This run uses the IHP SG13G2 PDK with a modified .lib file. The gates' delay, capacitance and power values were changed, so the results differ from those of the original IHP SG13G2. The other PDK files (.lef, .gds, wire RC) are unchanged.

==> src/rtl/flow_lookup_if.sv <==
// Bundle for the flow lookup engine: key stream in, lookup results out,
// and the byte-addressed config write/read strobes with their acknowledges.
interface flow_lookup_if #(
   parameter int KEY_WIDTH = 128,
   parameter int ID_WIDTH  = 16
);
   logic [KEY_WIDTH-1:0] flow_key;
   logic                 flow_key_valid;
   logic [7:0]           waddr;
   logic [31:0]          wdata;
   logic                 we;
   logic                 wdone;
   logic [7:0]           raddr;
   logic                 re;
   logic [31:0]          rdata;
   logic                 rdone;
   logic                 result_valid;
   logic                 flow_hit;
   logic [ID_WIDTH-1:0]  flow_id;

   modport master (
      output flow_key, flow_key_valid, waddr, wdata, we, raddr, re,
      input  wdone, rdata, rdone, result_valid, flow_hit, flow_id
   );

   modport slave (
      input  flow_key, flow_key_valid, waddr, wdata, we, raddr, re,
      output wdone, rdata, rdone, result_valid, flow_hit, flow_id
   );
endinterface

==> src/rtl/flow_lookup_engine.sv <==
// Multi-entry 5-tuple flow table: 2-stage pipelined match with lowest-index
// priority, saturating hit/miss/lookup counters, and a small config reg-file.
module flow_lookup_engine #(
   parameter int NUM_ENTRIES = 8,
   parameter int KEY_WIDTH   = 128,
   parameter int ID_WIDTH    = 16,
   parameter int CNT_WIDTH   = 32
) (
   input logic          clk,
   input logic          rst,
   flow_lookup_if.slave bus
);
   localparam int IDX_W = (NUM_ENTRIES > 1) ? $clog2(NUM_ENTRIES) : 1;
   localparam logic [CNT_WIDTH-1:0] CNT_ONE = CNT_WIDTH'(1);
   localparam logic [8:0] ENTRY_LIM = 9'(NUM_ENTRIES);

   logic [KEY_WIDTH-1:0] stage_key;
   logic [ID_WIDTH-1:0]  stage_id;
   logic                 enable;
   logic [7:0]           sel;

   logic [KEY_WIDTH-1:0]   entry_key [NUM_ENTRIES];
   logic [ID_WIDTH-1:0]    entry_id  [NUM_ENTRIES];
   logic [NUM_ENTRIES-1:0] entry_valid;

   logic                   v0, v1;
   logic [KEY_WIDTH-1:0]   key_q;
   logic [NUM_ENTRIES-1:0] match_d, match_q;
   logic                   enc_hit;
   logic [IDX_W-1:0]       enc_idx;
   logic                   res_valid, res_hit;
   logic [ID_WIDTH-1:0]    res_id;

   logic [NUM_ENTRIES-1:0][CNT_WIDTH-1:0] hit_cnt;
   logic [CNT_WIDTH-1:0]   miss_cnt, lookup_cnt;

   logic        wdone_q, rdone_q;
   logic [31:0] rdata_q, rd_mux;

   logic wr_key, wr_id, wr_commit, wr_ctrl, wr_sel, commit_ok, clr, sel_ok;

   assign wr_key    = bus.we && (bus.waddr[7:4] == 4'h0) && (bus.waddr[1:0] == 2'b00);
   assign wr_id     = bus.we && (bus.waddr == 8'h10);
   assign wr_commit = bus.we && (bus.waddr == 8'h14);
   assign wr_ctrl   = bus.we && (bus.waddr == 8'h18);
   assign wr_sel    = bus.we && (bus.waddr == 8'h20);
   assign commit_ok = ({1'b0, bus.wdata[7:0]} < ENTRY_LIM);
   assign clr       = wr_ctrl && bus.wdata[0];
   assign sel_ok    = ({1'b0, sel} < ENTRY_LIM);

   always_ff @(posedge clk) begin
      if (rst) begin
         stage_key   <= '0;
         stage_id    <= '0;
         enable      <= 1'b1;
         sel         <= '0;
         entry_valid <= '0;
         for (int i = 0; i < NUM_ENTRIES; i++) begin
            entry_key[i] <= '0;
            entry_id[i]  <= '0;
         end
      end else begin
         if (wr_key)
            stage_key[{bus.waddr[3:2], 5'b0} +: 32] <= bus.wdata;
         if (wr_id)
            stage_id <= bus.wdata[ID_WIDTH-1:0];
         if (wr_ctrl)
            enable <= bus.wdata[1];
         if (wr_sel)
            sel <= bus.wdata[7:0];
         // Out-of-range commits are dropped silently; wdone still acks them.
         if (wr_commit && commit_ok) begin
            entry_key[bus.wdata[IDX_W-1:0]]   <= stage_key;
            entry_id[bus.wdata[IDX_W-1:0]]    <= stage_id;
            entry_valid[bus.wdata[IDX_W-1:0]] <= bus.wdata[31];
         end
      end
   end

   // Stage 1 compares against the live table, so a commit landing on the
   // same edge as the key sample is seen by that key, a later one is not.
   always_comb begin
      match_d = '0;
      for (int i = 0; i < NUM_ENTRIES; i++)
         match_d[i] = entry_valid[i] && (key_q == entry_key[i]);
   end

   always_comb begin
      enc_hit = 1'b0;
      enc_idx = '0;
      for (int i = NUM_ENTRIES - 1; i >= 0; i--) begin
         if (match_q[i]) begin
            enc_hit = 1'b1;
            enc_idx = IDX_W'(i);
         end
      end
   end

   always_ff @(posedge clk) begin
      if (rst) begin
         v0        <= 1'b0;
         v1        <= 1'b0;
         key_q     <= '0;
         match_q   <= '0;
         res_valid <= 1'b0;
         res_hit   <= 1'b0;
         res_id    <= '0;
      end else begin
         v0 <= bus.flow_key_valid && enable;
         if (bus.flow_key_valid && enable)
            key_q <= bus.flow_key;
         v1        <= v0;
         match_q   <= v0 ? match_d : '0;
         res_valid <= v1;
         res_hit   <= v1 && enc_hit;
         res_id    <= (v1 && enc_hit) ? entry_id[enc_idx] : '0;
      end
   end

   // Counters bump on the edge the result is registered; a clear on that
   // same edge takes precedence.
   always_ff @(posedge clk) begin
      if (rst || clr) begin
         hit_cnt    <= '0;
         miss_cnt   <= '0;
         lookup_cnt <= '0;
      end else if (v1) begin
         if (lookup_cnt != '1)
            lookup_cnt <= lookup_cnt + CNT_ONE;
         if (enc_hit) begin
            if (hit_cnt[enc_idx] != '1)
               hit_cnt[enc_idx] <= hit_cnt[enc_idx] + CNT_ONE;
         end else if (miss_cnt != '1) begin
            miss_cnt <= miss_cnt + CNT_ONE;
         end
      end
   end

   always_comb begin
      rd_mux = '0;
      case (bus.raddr)
         8'h18:   rd_mux = {30'b0, enable, 1'b0};
         8'h20:   rd_mux = {24'b0, sel};
         8'h24:   rd_mux = sel_ok ? 32'(hit_cnt[sel[IDX_W-1:0]]) : 32'b0;
         8'h28:   rd_mux = 32'(miss_cnt);
         8'h2C:   rd_mux = 32'(lookup_cnt);
         8'h30:   rd_mux = 32'(NUM_ENTRIES);
         default: rd_mux = '0;
      endcase
   end

   always_ff @(posedge clk) begin
      if (rst) begin
         wdone_q <= 1'b0;
         rdone_q <= 1'b0;
         rdata_q <= '0;
      end else begin
         wdone_q <= bus.we;
         rdone_q <= bus.re;
         rdata_q <= bus.re ? rd_mux : 32'b0;
      end
   end

   assign bus.wdone        = wdone_q;
   assign bus.rdone        = rdone_q;
   assign bus.rdata        = rdata_q;
   assign bus.result_valid = res_valid;
   assign bus.flow_hit     = res_hit;
   assign bus.flow_id      = res_id;

endmodule

==> src/flat_wrapper.sv <==
// flat-port wrapper written by rule: the top's interface ports become plain ports
module flow_lookup_engine_flat 
#(
   parameter int NUM_ENTRIES = 8,
   parameter int KEY_WIDTH   = 128,
   parameter int ID_WIDTH    = 16,
   parameter int CNT_WIDTH   = 32
)
  (clk, rst, bus_flow_key, bus_flow_key_valid, bus_waddr, bus_wdata, bus_we, bus_raddr, bus_re, bus_wdone, bus_rdata, bus_rdone, bus_result_valid, bus_flow_hit, bus_flow_id);
  flow_lookup_if #(.KEY_WIDTH(KEY_WIDTH), .ID_WIDTH(ID_WIDTH)) bus_i ();
  input logic clk;
  input logic rst;
  input wire logic [$bits(bus_i.flow_key)-1:0] bus_flow_key;
  input wire logic [$bits(bus_i.flow_key_valid)-1:0] bus_flow_key_valid;
  input wire logic [$bits(bus_i.waddr)-1:0] bus_waddr;
  input wire logic [$bits(bus_i.wdata)-1:0] bus_wdata;
  input wire logic [$bits(bus_i.we)-1:0] bus_we;
  input wire logic [$bits(bus_i.raddr)-1:0] bus_raddr;
  input wire logic [$bits(bus_i.re)-1:0] bus_re;
  output wire logic [$bits(bus_i.wdone)-1:0] bus_wdone;
  output wire logic [$bits(bus_i.rdata)-1:0] bus_rdata;
  output wire logic [$bits(bus_i.rdone)-1:0] bus_rdone;
  output wire logic [$bits(bus_i.result_valid)-1:0] bus_result_valid;
  output wire logic [$bits(bus_i.flow_hit)-1:0] bus_flow_hit;
  output wire logic [$bits(bus_i.flow_id)-1:0] bus_flow_id;
  assign bus_i.flow_key = bus_flow_key;
  assign bus_i.flow_key_valid = bus_flow_key_valid;
  assign bus_i.waddr = bus_waddr;
  assign bus_i.wdata = bus_wdata;
  assign bus_i.we = bus_we;
  assign bus_i.raddr = bus_raddr;
  assign bus_i.re = bus_re;
  assign bus_wdone = bus_i.wdone;
  assign bus_rdata = bus_i.rdata;
  assign bus_rdone = bus_i.rdone;
  assign bus_result_valid = bus_i.result_valid;
  assign bus_flow_hit = bus_i.flow_hit;
  assign bus_flow_id = bus_i.flow_id;
  flow_lookup_engine #(.NUM_ENTRIES(NUM_ENTRIES), .KEY_WIDTH(KEY_WIDTH), .ID_WIDTH(ID_WIDTH), .CNT_WIDTH(CNT_WIDTH)) u_core (.clk(clk), .rst(rst), .bus(bus_i));
endmodule
==> config.mk <==
export PLATFORM = ihp-sg13g2
export DESIGN_NAME = flow_lookup_engine_flat
export DESIGN_NICKNAME = d
export VERILOG_FILES = /design/src/rtl/flow_lookup_if.sv /design/src/rtl/flow_lookup_engine.sv /design/src/flat_wrapper.sv
export SDC_FILE = /design/constraint.sdc
export NUM_CORES = 2
export LEC_CHECK = 0
export BUFFER_PORTS_ARGS = -buffer_cell sg13g2_buf_2
export CAP_MARGIN = 20
export CORE_UTILIZATION = 50
export DETAILED_ROUTE_END_ITERATION = 10
export GPL_TIMING_DRIVEN = 0
export LIB_FILES = /design/modified/sg13g2_stdcell_typ_1p20V_25C.lib
export PLACE_DENSITY = 0.69
export SLEW_MARGIN = 10
export SYNTH_ARGS = -nofsm -noshare
export SYNTH_HDL_FRONTEND = slang
export SYNTH_SLANG_ARGS = --single-unit
==> constraint.sdc <==
create_clock -name clk -period 2.1 [get_ports clk]
set_input_delay 0.105 -clock clk [delete_from_list [all_inputs] [get_ports clk]]
set_output_delay 0.105 -clock clk [all_outputs]
set_load 0.02 [all_outputs]
==> ihp-sg13g2_excerpts/config.mk <==
# From ihp-sg13g2/config.mk (excerpt)
# A value set with ?= is a default, which the design's own settings replace.
export DONT_USE_CELLS += \
sg13g2_lgcp_1 \
sg13g2_sighold \
sg13g2_slgcp_1 \
sg13g2_dfrbp_2
export CORE_MARGIN ?= 17.5
export PLACE_DENSITY ?= 0.65
export MIN_ROUTING_LAYER    ?= Metal2
export MAX_ROUTING_LAYER    ?= Metal5
==> ihp-sg13g2_excerpts/tech.lef <==
# From ihp-sg13g2/lef/sg13g2_tech.lef (excerpt)
LAYER Metal2
  TYPE ROUTING ;
  DIRECTION VERTICAL ;
  PITCH 0.48 ;
  WIDTH 0.20 ;
END Metal2
LAYER Metal3
  TYPE ROUTING ;
  DIRECTION HORIZONTAL ;
  PITCH 0.42 ;
  WIDTH 0.20 ;
END Metal3
LAYER Metal4
  TYPE ROUTING ;
  DIRECTION VERTICAL ;
  PITCH 0.48 ;
  WIDTH 0.20 ;
END Metal4
LAYER Metal5
  TYPE ROUTING ;
  DIRECTION HORIZONTAL ;
  PITCH 0.42 ;
  WIDTH 0.20 ;
END Metal5
# From ihp-sg13g2/lef/sg13g2_stdcell.lef (excerpt)
SITE CoreSite
  CLASS CORE ;
  SIZE 0.48 BY 3.78 ;
END CoreSite
==> ihp-sg13g2_excerpts/setRC.tcl <==
# From ihp-sg13g2/setRC.tcl (excerpt)
# Resistance in kohm and capacitance in pF, per um of wire. Final timing uses extracted values instead.
set_layer_rc -layer Metal2 -resistance 2.53519E-03 -capacitance 1.69121E-04
set_layer_rc -layer Metal3 -resistance 1.54329E-03 -capacitance 1.82832E-04
set_layer_rc -layer Metal4 -resistance 6.31424E-04 -capacitance 1.66454E-04
set_layer_rc -layer Metal5 -resistance 6.84051E-04 -capacitance 8.57431E-05
set_wire_rc -signal -resistance 2.07259E-03 -capacitance 1.73072E-04
set_wire_rc -clock -resistance 2.48603E-03 -capacitance 1.44812E-04
==> ihp-sg13g2_excerpts/modified/cells.lib <==
/* modified .lib: these are not the original PDK's values */
/* An excerpt, not the whole library; the values are the modified ones that the flow read. It holds,
   for a selection of cell families, the type with the most instances after synthesis. It also
   covers part of the worst setup path after layout. Some of that path's arcs have their delay
   table, with only the index points near the path's slews and loads. Of an arc's conditions, only
   those that set its delay on the path are kept. Further tables are examples, with their first few
   index points only. Other cells, attributes and tables are omitted. */
/* /design/modified/sg13g2_stdcell_typ_1p20V_25C.lib (modified) */
library (sg13g2_stdcell_typ_1p20V_25C) {
  delay_model : table_lookup;
  capacitive_load_unit (1,pf);
  leakage_power_unit : "1pW";
  time_unit : "1ns";
  voltage_unit : "1V";
  nom_voltage : 1.2;
  power_lut_template (POWER_7x7ds1) {
    variable_1 : input_transition_time;
    variable_2 : total_output_net_capacitance;
  }
  lu_table_template (TIMING_DELAY_7x7ds1) {
    variable_1 : input_net_transition;
    variable_2 : total_output_net_capacitance;
  }
  power_lut_template (passive_POWER_7x1ds1) {
    variable_1 : input_transition_time;
  }
  cell (sg13g2_a22oi_1) {
    area : 10.8486;
    cell_leakage_power : 69.4325;
    pin (Y) {
      direction : "output";
      function : "!((A1*A2)+(B1*B2))";
      timing () {
        related_pin : "A1";
        timing_sense : negative_unate;
        timing_type : combinational;
        when : "(A2 * B1)";
        cell_rise (TIMING_DELAY_7x7ds1) {
          index_1 ("0.174, 0.3294");
          index_2 ("0.0234, 0.039, 0.0648, 0.108");
          values ( \
            "0.172605, 0.236567, 0.341145, 0.515915", \
            "0.206679, 0.274732, 0.381513, 0.556787" \
          );
        }
      }
      internal_power () {
        related_pin : "B2";
        rise_power (POWER_7x7ds1) {
          index_1 ("0.0186, 0.0966");
          index_2 ("0.001, 0.0234");
          values ( \
            "0.00287331, 0.00314463", \
            "0.00257927, 0.00289356" \
          );
        }
      }
    }
    pin (A1) {
      direction : "input";
      capacitance : 0.00270014;
    }
    pin (A2) {
      direction : "input";
      capacitance : 0.00269325;
    }
    pin (B1) {
      direction : "input";
      capacitance : 0.00264295;
    }
    pin (B2) {
      direction : "input";
      capacitance : 0.00262339;
    }
  }
  cell (sg13g2_and2_1) {
    area : 9.072;
    cell_leakage_power : 151.371;
    pin (X) {
      direction : "output";
      function : "(A*B)";
      timing () {
        related_pin : "A";
        timing_sense : positive_unate;
        timing_type : combinational;
        cell_rise (TIMING_DELAY_7x7ds1) {
          index_1 ("0.0186, 0.0966");
          index_2 ("0.001, 0.0234");
          values ( \
            "0.0477342, 0.097259", \
            "0.0709108, 0.121136" \
          );
        }
      }
    }
    pin (A) {
      direction : "input";
      capacitance : 0.00175437;
    }
    pin (B) {
      direction : "input";
      capacitance : 0.00174992;
    }
  }
  cell (sg13g2_buf_1) {
    area : 7.2576;
    cell_leakage_power : 69.4997;
    pin (X) {
      direction : "output";
      function : "A";
      timing () {
        related_pin : "A";
        timing_sense : positive_unate;
        timing_type : combinational;
        cell_rise (TIMING_DELAY_7x7ds1) {
          index_1 ("0.0186, 0.0966, 0.174");
          index_2 ("0.0648, 0.108");
          values ( \
            "0.193888, 0.294814", \
            "0.22234, 0.32342", \
            "0.240474, 0.34142" \
          );
        }
      }
    }
    pin (A) {
      direction : "input";
      capacitance : 0.00199178;
    }
  }
  cell (sg13g2_buf_2) {
    area : 9.072;
    pin (X) {
      direction : "output";
      function : "A";
      timing () {
        related_pin : "A";
        timing_sense : positive_unate;
        timing_type : combinational;
        cell_rise (TIMING_DELAY_7x7ds1) {
          index_1 ("0.0966, 0.174, 0.3294");
          index_2 ("0.078, 0.1296");
          values ( \
            "0.17509, 0.235486", \
            "0.196739, 0.257211", \
            "0.229142, 0.289262" \
          );
        }
      }
    }
    pin (A) {
      direction : "input";
      capacitance : 0.00230495;
    }
  }
  cell (sg13g2_dfrbpq_1) {
    area : 48.9888;
    cell_leakage_power : 357.361;
    pin (Q) {
      direction : "output";
      function : "IQ";
      timing () {
        related_pin : "CLK";
        timing_sense : non_unate;
        timing_type : rising_edge;
        cell_rise (TIMING_DELAY_7x7ds1) {
          index_1 ("0.0186, 0.0966");
          index_2 ("0.001, 0.0234");
          values ( \
            "0.126613, 0.17946", \
            "0.157045, 0.210359" \
          );
        }
      }
    }
    pin (CLK) {
      direction : "input";
      capacitance : 0.0025758;
      internal_power () {
        rise_power (passive_POWER_7x1ds1) {
          index_1 ("0.0186, 0.0966");
          values ( \
            "0.00938978, 0.00906142" \
          );
        }
      }
    }
    pin (D) {
      direction : "input";
      capacitance : 0.00132025;
    }
    pin (RESET_B) {
      direction : "input";
      capacitance : 0.00473059;
    }
    ff (IQ,IQN) {
      clear : "RESET_B'";
      clocked_on : "CLK";
      next_state : "D";
    }
  }
  cell (sg13g2_inv_1) {
    area : 5.4432;
    cell_leakage_power : 48.5125;
    pin (Y) {
      direction : "output";
      function : "!(A)";
      timing () {
        related_pin : "A";
        timing_sense : negative_unate;
        timing_type : combinational;
        cell_fall (TIMING_DELAY_7x7ds1) {
          index_1 ("0.174, 0.3294");
          index_2 ("0.0648, 0.108, 0.18");
          values ( \
            "0.210485, 0.289959, 0.418783", \
            "0.273173, 0.362655, 0.496976" \
          );
        }
      }
      internal_power () {
        related_pin : "A";
        rise_power (POWER_7x7ds1) {
          index_1 ("0.0186, 0.0966");
          index_2 ("0.001, 0.0234, 0.039");
          values ( \
            "0.00153355, 0.00197206, 0.00196603", \
            "0.0015331, 0.00172796, 0.00180539" \
          );
        }
      }
    }
    pin (A) {
      direction : "input";
      capacitance : 0.00220794;
    }
  }
  cell (sg13g2_mux2_1) {
    area : 18.144;
    cell_leakage_power : 266.046;
    pin (X) {
      direction : "output";
      function : "(!S*A0)+(S*A1)";
      timing () {
        related_pin : "A0";
        timing_sense : positive_unate;
        timing_type : combinational;
        cell_rise (TIMING_DELAY_7x7ds1) {
          index_1 ("0.0186, 0.0966, 0.174");
          index_2 ("0.001, 0.0234, 0.039");
          values ( \
            "0.0521009, 0.0986729, 0.127947", \
            "0.0755211, 0.122313, 0.15165", \
            "0.0914583, 0.138839, 0.16827" \
          );
        }
      }
    }
    pin (A0) {
      direction : "input";
      capacitance : 0.00286397;
    }
    pin (A1) {
      direction : "input";
      capacitance : 0.00297115;
    }
    pin (S) {
      direction : "input";
      capacitance : 0.00520182;
    }
  }
  cell (sg13g2_nand2_1) {
    area : 7.2576;
    cell_leakage_power : 40.6228;
    pin (Y) {
      direction : "output";
      function : "!(A*B)";
    }
    pin (A) {
      direction : "input";
      capacitance : 0.00213559;
    }
    pin (B) {
      direction : "input";
      capacitance : 0.00220381;
    }
  }
  cell (sg13g2_nand4_1) {
    area : 10.8864;
    pin (Y) {
      direction : "output";
      function : "!(A*B*C*D)";
      timing () {
        related_pin : "A";
        timing_sense : negative_unate;
        timing_type : combinational;
        cell_fall (TIMING_DELAY_7x7ds1) {
          index_1 ("0.174, 0.3294");
          index_2 ("0.001, 0.0234");
          values ( \
            "0.0579707, 0.172565", \
            "0.072997, 0.20681" \
          );
        }
      }
    }
    pin (A) {
      direction : "input";
      capacitance : 0.00212456;
    }
    pin (B) {
      direction : "input";
      capacitance : 0.00222765;
    }
    pin (C) {
      direction : "input";
      capacitance : 0.00224151;
    }
    pin (D) {
      direction : "input";
      capacitance : 0.00221951;
    }
  }
  cell (sg13g2_nor2_1) {
    area : 7.2576;
    cell_leakage_power : 66.3388;
    pin (Y) {
      direction : "output";
      function : "!(A+B)";
    }
    pin (A) {
      direction : "input";
      capacitance : 0.00310149;
    }
    pin (B) {
      direction : "input";
      capacitance : 0.00297744;
    }
  }
  cell (sg13g2_nor4_2) {
    area : 21.7728;
    pin (Y) {
      direction : "output";
      function : "!(A+B+C+D)";
      timing () {
        related_pin : "D";
        timing_sense : negative_unate;
        timing_type : combinational;
        cell_rise (TIMING_DELAY_7x7ds1) {
          index_1 ("0.0186, 0.0966");
          index_2 ("0.001, 0.0468, 0.078");
          values ( \
            "0.0485674, 0.265133, 0.409208", \
            "0.067499, 0.285114, 0.429746" \
          );
        }
      }
    }
    pin (A) {
      direction : "input";
      capacitance : 0.00587406;
    }
    pin (B) {
      direction : "input";
      capacitance : 0.0058315;
    }
    pin (C) {
      direction : "input";
      capacitance : 0.0057855;
    }
    pin (D) {
      direction : "input";
      capacitance : 0.00564465;
    }
  }
  cell (sg13g2_o21ai_1) {
    area : 9.072;
    cell_leakage_power : 132.972;
    pin (Y) {
      direction : "output";
      function : "!((A1+A2)*B1)";
      timing () {
        related_pin : "A1";
        timing_sense : negative_unate;
        timing_type : combinational;
        cell_rise (TIMING_DELAY_7x7ds1) {
          index_1 ("0.0186, 0.0966");
          index_2 ("0.001, 0.0234, 0.039");
          values ( \
            "0.0608258, 0.203501, 0.301195", \
            "0.086767, 0.232989, 0.330942" \
          );
        }
      }
    }
    pin (A1) {
      direction : "input";
      capacitance : 0.00320297;
    }
    pin (A2) {
      direction : "input";
      capacitance : 0.00317357;
    }
    pin (B1) {
      direction : "input";
      capacitance : 0.00304915;
    }
  }
  cell (sg13g2_or4_1) {
    area : 14.5152;
    cell_leakage_power : 65.7778;
    pin (X) {
      direction : "output";
      function : "(A+B+C+D)";
      timing () {
        related_pin : "A";
        timing_sense : positive_unate;
        timing_type : combinational;
        cell_rise (TIMING_DELAY_7x7ds1) {
          index_1 ("0.0186, 0.0966");
          index_2 ("0.001, 0.0234, 0.039");
          values ( \
            "0.035126, 0.0713393, 0.0943155", \
            "0.0575276, 0.0936614, 0.116645" \
          );
        }
      }
    }
    pin (A) {
      direction : "input";
      capacitance : 0.00194089;
    }
    pin (B) {
      direction : "input";
      capacitance : 0.00187286;
    }
    pin (C) {
      direction : "input";
      capacitance : 0.00184829;
    }
    pin (D) {
      direction : "input";
      capacitance : 0.00178672;
    }
  }
  cell (sg13g2_tiehi) {
    area : 7.2576;
    cell_leakage_power : 41.8076;
    pin (L_HI) {
      direction : "output";
      function : "1";
    }
  }
  cell (sg13g2_xnor2_1) {
    area : 14.5152;
    cell_leakage_power : 151.918;
    pin (Y) {
      direction : "output";
      function : "!(A^B)";
      timing () {
        related_pin : "A";
        timing_sense : non_unate;
        timing_type : combinational;
        cell_rise (TIMING_DELAY_7x7ds1) {
          index_1 ("0.0186, 0.0966");
          index_2 ("0.001, 0.0234");
          values ( \
            "0.0397092, 0.136083", \
            "0.0598146, 0.159566" \
          );
        }
      }
    }
    pin (A) {
      direction : "input";
      capacitance : 0.00416012;
    }
    pin (B) {
      direction : "input";
      capacitance : 0.00376535;
    }
  }
}
(results with the modified .lib)
# == After elaboration in Yosys (flattened, before gate mapping) ==
# Memory sizes are Yosys's and may differ from the RTL's. A register that Yosys moved wholly into a read port is not among the register bits.
# Index checks and enable logic that the tools add are counted.
# word_totals
n_memories,2
mem_bits_rw,1152
output_inout_bits,52
reg_bits,655
# op_classes
shift,2
order_cmp,7
eq_ne,21
n_bitwise,4
add_sub_neg,4
n_reduce_logical,31
muxes,40
# memory_table
name,depth,width,rd,rd_clocked_by_memory_dff,write_ports,line,text
u_core.entry_key,8,128,8,0,8,flow_lookup_engine.sv:22,logic [KEY_WIDTH-1:0] entry_key [NUM_ENTRIES];
u_core.entry_id,8,16,1,1,8,flow_lookup_engine.sv:23,logic [ID_WIDTH-1:0] entry_id [NUM_ENTRIES];
# op_table
cell,count
128-bit equality test,8
256-bit bitwise mux,1
32-bit binary-select mux with 3-bit select,2
32-bit one-hot mux with 6 select lines,1
128-bit bitwise mux,1
128-bit two-way mux,1
32-bit two-way mux,4
128-bit OR reduction,1
"32-bit by 9-bit variable shift with 128-bit output, first input constant",1
32-bit by 9-bit indexed part select with 128-bit output,1
"32-bit by 1-bit adder with 32-bit output, second input constant",3
32-bit demux with 3-bit select,1
"32-bit inequality test, second input constant",3
"8-bit by 6-bit equality test with 1-bit output, second input constant",6
"8-bit by 5-bit equality test with 1-bit output, second input constant",4
3-bit two-way mux,10
1-bit logical AND,20
"8-bit by 4-bit < comparator with 1-bit output, second input constant",2
1-bit two-way mux,16
16-bit two-way mux,1
16-bit OR reduction,1
"3-bit by 4-bit < comparator with 1-bit output, second input constant",3
7-bit negator with 9-bit output,1
8-bit bitwise mux,1
other kinds (9),16

# == Logic depth before layout (Yosys ltp) ==
# depth
depth_word,13
mapped_depth,22
depth_no_buf,10

# == Worst setup path before layout ==
# Ideal clock, no wire load.
# synth_timing
path_kind,register to register
start,reg u_core.match_q[3]
end,reg u_core.hit_cnt[171] (netlist bit)
arrival_ns,1.518
synth_period_minus_slack_ns,1.614
path_slack_ns,0.486
path_stages_with_launch,21
t_required_ns,2.004
cell_sequence,dfrbpq_1 > buf_8 > nor4_2 > buf_8 > and2_1 > buf_8 > buf_8 > a22oi_1 > and4_1 > buf_4 > nor4_2 > nand3_1 > buf_4 > or3_1 > buf_4 > or3_1 > buf_4 > nand2b_1 > buf_1 > buf_8 > mux2_1
# synth_via
elab_chain_len,9
word_cells_on_any_way,19
classes_between,1 x add/sub; 2 x order compare; 1 x eq/ne; 13 x mux; 2 x reduce/logical
# synth_lines
item,line,text
from (decl),flow_lookup_engine.sv:28,"logic [NUM_ENTRIES-1:0] match_d, match_q;"
from (signal assigned),flow_lookup_engine.sv:113,match_q <= v0 ? match_d : '0;
"parallel branches: the longest is 9 deep, another holds 32-bit by 1-bit adder with 32-bit output",--,
"to (signal, indexed assignment)",flow_lookup_engine.sv:132,hit_cnt[enc_idx] <= hit_cnt[enc_idx] + CNT_ONE;
to (decl),flow_lookup_engine.sv:34,logic [NUM_ENTRIES-1:0][CNT_WIDTH-1:0] hit_cnt;
# Several ways; the timed one is not identified. The select of a mux whose other input is x is not followed.
# A chain may end at the register's enable or synchronous reset.

# == Worst setup path after layout ==
# layout_timing
start,reg u_core.key_q[44]
end,reg u_core.match_q[1]
# layout_via
elab_chain_len,2
# layout_lines
item,line,text
from (decl),flow_lookup_engine.sv:27,logic [KEY_WIDTH-1:0] key_q;
from (signal assigned),flow_lookup_engine.sv:111,key_q <= bus.flow_key;
128-bit equality test,flow_lookup_engine.sv:85,match_d[i] = entry_valid[i] && (key_q == entry_key[i]);
1-bit logical AND,flow_lookup_engine.sv:85,
# Every way passes these cells.

# == Cells and area after synthesis, for the excerpt's cell types ==
# synth_cell_usage
lib_cell,count,total_area_um2
dfrbpq_1,1823,89306.6
inv_1,1810,9852.2
a22oi_1,1754,19028.4
nand2_1,851,6176.2
buf_1,802,5820.6
o21ai_1,260,2358.7
nand4_1,249,2710.7
xnor2_1,239,3469.1
buf_2,205,1859.8
mux2_1,196,3556.2
and2_1,167,1515.0
nor2_1,152,1103.2
nor4_2,11,239.5
or4_1,11,159.7
tiehi,1,7.3
other types (22),1415,18104.1
all cells,9946,165267.3

# == Cell delays on the worst setup path of the routed design ==
# Extracted parasitics: loads include the wires, and delays are computed at the effective capacitance, not at the whole load.
# layout_launch
path_kind,register to register
launch_clock_arrival_ns,0.3748
# layout_path_arcs
lib_cell,pins,edges,input_wire_delay_ns,in_slew_ns,fanout,load_pF,arc_delay_ns,out_arrival_ns
dfrbpq_1,CLK -> Q,rise -> rise,0.0000,0.0195,1,0.0031,0.1319,0.5067
buf_1,A -> X,rise -> rise,0.0000,0.0199,3,0.0808,0.2284,0.7351
buf_2,A -> X,rise -> rise,0.0012,0.2780,8,0.1254,0.2687,1.0049
inv_1,A -> Y,rise -> fall,0.0087,0.2198,4,0.0869,0.2696,1.2833
a22oi_1,A1 -> Y,fall -> rise,0.0011,0.2348,1,0.0414,0.2603,1.5446
nand4_1,A -> Y,rise -> fall,0.0023,0.2602,1,0.0109,0.1216,1.6685
nor4_2,A -> Y,fall -> rise,0.0002,0.1029,1,0.0410,0.2946,1.9632
nand4_1,A -> Y,rise -> fall,0.0019,0.3043,1,0.0079,0.1107,2.0758
nor4_2,D -> Y,fall -> rise,0.0001,0.0900,1,0.0716,0.3953,2.4712
# layout_path_end
arrival_ns,2.4772
t_required_ns,2.2539
path_slack_ns,-0.2233

(results with the modified .lib)
==> impl_metrics.py <==
metrics = {
    "detailed_routing": {
        "route.metal4.wl_um": 136000,
        "avgRoutedWirePerCell_um": 59.7,
        "wl_um": 793000,
        "top_layer": "Metal5",
        "dr.first_iter.drc_count": 15700,
        "route.layer.metal2.wl_um": 257000,
        "viasPerCell": 7.39,
        "wl_metal3_um": 325000,
        "num_vias": 98200,
        "dr.pass1.iters": 10,
        "drtAntennaViolNets": 0,
        "drc_errors": 0,
    },
    "placed_design": {
        "routabilityCongestion": 0.978,
        "dp_hpwl_um": 653000,
        "io_buffers": 193,
        "dpl_cell_area_um2": 186000,
    },
    "cells_and_area": {
        "fill_cells": 16400,
        "drive_gt1_share_pct": 8.08,
        "multi_input_area_um2": 56900,
        "final_nets": 13400,
        "fin_area_um2": 206000,
        "seqCellArea_um2": 89300,
        "syn_to_final_growth_pct": 24.7,
    },
    "sta": {
        "hold_viol_final": 0,
        "drv_fanout": 3,
        "worst_pin_slew_ns": 0.704,
        "finalSetupViolCount": 194,
        "max_clock_freq_mhz": 430,
        "drv_slew": 0,
        "finClkSkew_ns": 0.0161,
        "finalCritPeriodShare_pct": 111,
        "finalWorstSetupSlack_ns": -0.223,
        "slew_headroom_pct": 71.9,
        "min_period_ns": 2.32,
    },
    "cts": {
        "cts_tree": "built",
        "clock_sinks": 1823,
        "clk_latency_ns": 0.39,
        "root_buffer": "buf_16",
        "clockBufferDepth": 4,
        "clkTransAtPathRegs_ns": 0.02,
        "cts_inserted_buffers": 309,
        "htree_levels": 6,
    },
    "run": {
        "drv_cap": 0,
    },
    "global_routing": {
        "grt.overflow.total": 0,
        "track_usage_pct": 26.4,
        "antenna_found_initial": 23,
        "grt_max_degree": 17,
        "grt_pass1_wl_um": 995000,
        "first_global_vias": 87600,
    },
    "setup_path": {
        "cp.required_ns": 2.25,
        "path_max_fanout": 8,
        "crit_chain": "buf_1 > buf_2 > inv_1 > a22oi_1 > nand4_1 > nor4_2 > nand4_1 > nor4_2",
        "cp.arrival_ns": 2.48,
        "slowest_stage": "nor4_2",
        "critPathLaunchType": "flop",
        "max_stage_delay_ns": 0.40,
        "critPathKind": "flop to flop",
        "endpoint_kind": "flop",
    },
    "power_and_ir_drop": {
        "p_per_area_nw_per_um2": 368,
        "ir_worst_vdd_uv": 17600,
        "p_total_mw": 76.0,
        "p_leak_nw": 6250,
    },
    "floorplanning": {
        "num_tap_cells": 0,
        "initial_core_util_pct": 50.4,
        "ios": 233,
        "coreArea_um2": 328000,
        "die_y_um": 610,
        "die_x_um": 610,
        "dieArea_um2": 372000,
        "rows": 151,
    },
    "yosys": {
        "synthesis.area_um2": 165000,
        "synth_seq_cells": 1823,
        "netlist_top_cells_area": "dfrbpq_1 (54%), a22oi_1 (12%), inv_1 (6.0%), nand2_1 (3.7%), buf_1 (3.5%)",
        "yosys_warnings": 1,
        "synth-seq-area-share_pct": 54.0,
        "syn_avg_cell_area_um2": 16.6,
        "netlist.top_cell.by_area": "dfrbpq_1",
        "synth_cells": 9946,
        "synthTopCellsByCount": "dfrbpq_1 (1,823), inv_1 (1,810), a22oi_1 (1,754), nand2_1 (851), buf_1 (802)",
        "synth_ff_type": "dfrbpq_1",
        "yosysTopAreaCellShare_pct": 54.0,
        "synth.most_common_cell": "dfrbpq_1",
        "synth_cell_type_count": 37,
    },
    "run_status": {
        "status": "finished, violations left",
        "violations": "max-fanout violations, negative setup slack",
    },
    "hold_path": {
        "hold_class": "input port to flop",
    },
}
## power by group
part	switching [mW]	internal, mW
sequential	0.0506	40.2
clock	11.1	20.1
combinational	3.59	0.905
total	14.8	61.2
## sequential cells by signal, summed over array words and instances, names as in the netlist
register,flops
u_core.lookup_cnt,32
u_core.entry_key,1024
u_core.bus.rdata,32
u_core.bus.flow_id,16
u_core.stage_id,16
u_core.entry_id,128
u_core.bus.flow_hit,1
u_core.match_q,8
u_core.bus.wdone,1
u_core.enable,1
u_core.bus.result_valid,1
u_core.key_q,128
u_core.bus.rdone,1
u_core.hit_cnt,256
u_core.miss_cnt,32
u_core.entry_valid,8
u_core.v0,1
u_core.v1,1
u_core.sel,8
u_core.stage_key,128
## layout make-up
class,count,share of cell area (%)
sequential,1823,43.3
multi-input combinational,5211,27.6
clock buffer,338,7.42
tie,1823,6.41
timing repair buffer,1186,5.77
inverter,1810,4.79
buffer,1074,4.63
antenna,22,0.0581
## worst paths after layout
path | start | end | slack, ns | cells after the start
min reg2reg | u_core.miss_cnt[19]$_SDFFE_PP0P_ | u_core.miss_cnt[19]$_SDFFE_PP0P_ | 0.23 | 2
max | u_core.key_q[44]$_SDFFE_PP0P_ | u_core.match_q[1]$_SDFF_PP0_ | -0.22 | 8
min | bus_waddr[2] | u_core.enable$_SDFFE_PP1P_ | 0.14 | 6
max reg2reg | u_core.key_q[44]$_SDFFE_PP0P_ | u_core.match_q[1]$_SDFF_PP0_ | -0.22 | 8
## cell families after synthesis
group,share of synthesized area (%)
flip-flops,54.0
other,0.00439
AND/OR/NAND/NOR,10.5
multiplexers,3.63
buffers and inverters,11.7
XOR/XNOR,4.13
AO/OA/AOI/OAI,15.9
## metrics by stage
stage                     TNS, ns  cells  hold WS [ns]  setup slack [ns]  util (%)
final                       -7.19  13300         0.136            -0.223      62.9
after global routing        -1.61  13300        0.0153           -0.0459      62.9
after CTS                       0  13200       0.00122         0.0000251      62.6
after detailed placement  -261.37  12700         0.221             -1.03      56.6
after global placement      -3.07  12000         0.219            -0.710      55.0
after floorplan                 0  11800         0.175             0.486         -
## layer usage
metal,track usage (%),vias up
Metal2,47.3,45100
Metal4,10.3,3226
Metal5,7.15,-
Metal1,-,39900
Metal3,41.3,9982
## cells in the final DEF (no fill, tap or decap), types with 106 or more instances in the layout
master         count
dlygate4sd3_1    160
buf_16           356
dfrbpq_1        1819
nand2_1          851
a21oi_1          397
and2_1           167
xor2_1           231
nand2b_1         124
xnor2_1          239
buf_2            480
inv_1           1793
nor2_1           149
a22oi_1         1754
buf_1           1443
mux2_1           196
nand4_1          249
o21ai_1          260
nand3_1          106
tiehi           1823
## critical path: cells and delay by family (launching register included)
kind            cells  cell delay (ns)
compound gates      1             0.26
buf+inv             3             0.77
flops               1             0.13
simple gates        4             0.92
## what timing repair did
action                     4_1_cts  5_1_grt
setup buffers                   35       47
hold endpoints to repair       195        5
resized for setup              298       91
hold buffers                   158        2
setup endpoints to repair      282      334
pin swaps                       29       34
Note: power is estimated with default switching activity, not from simulation.
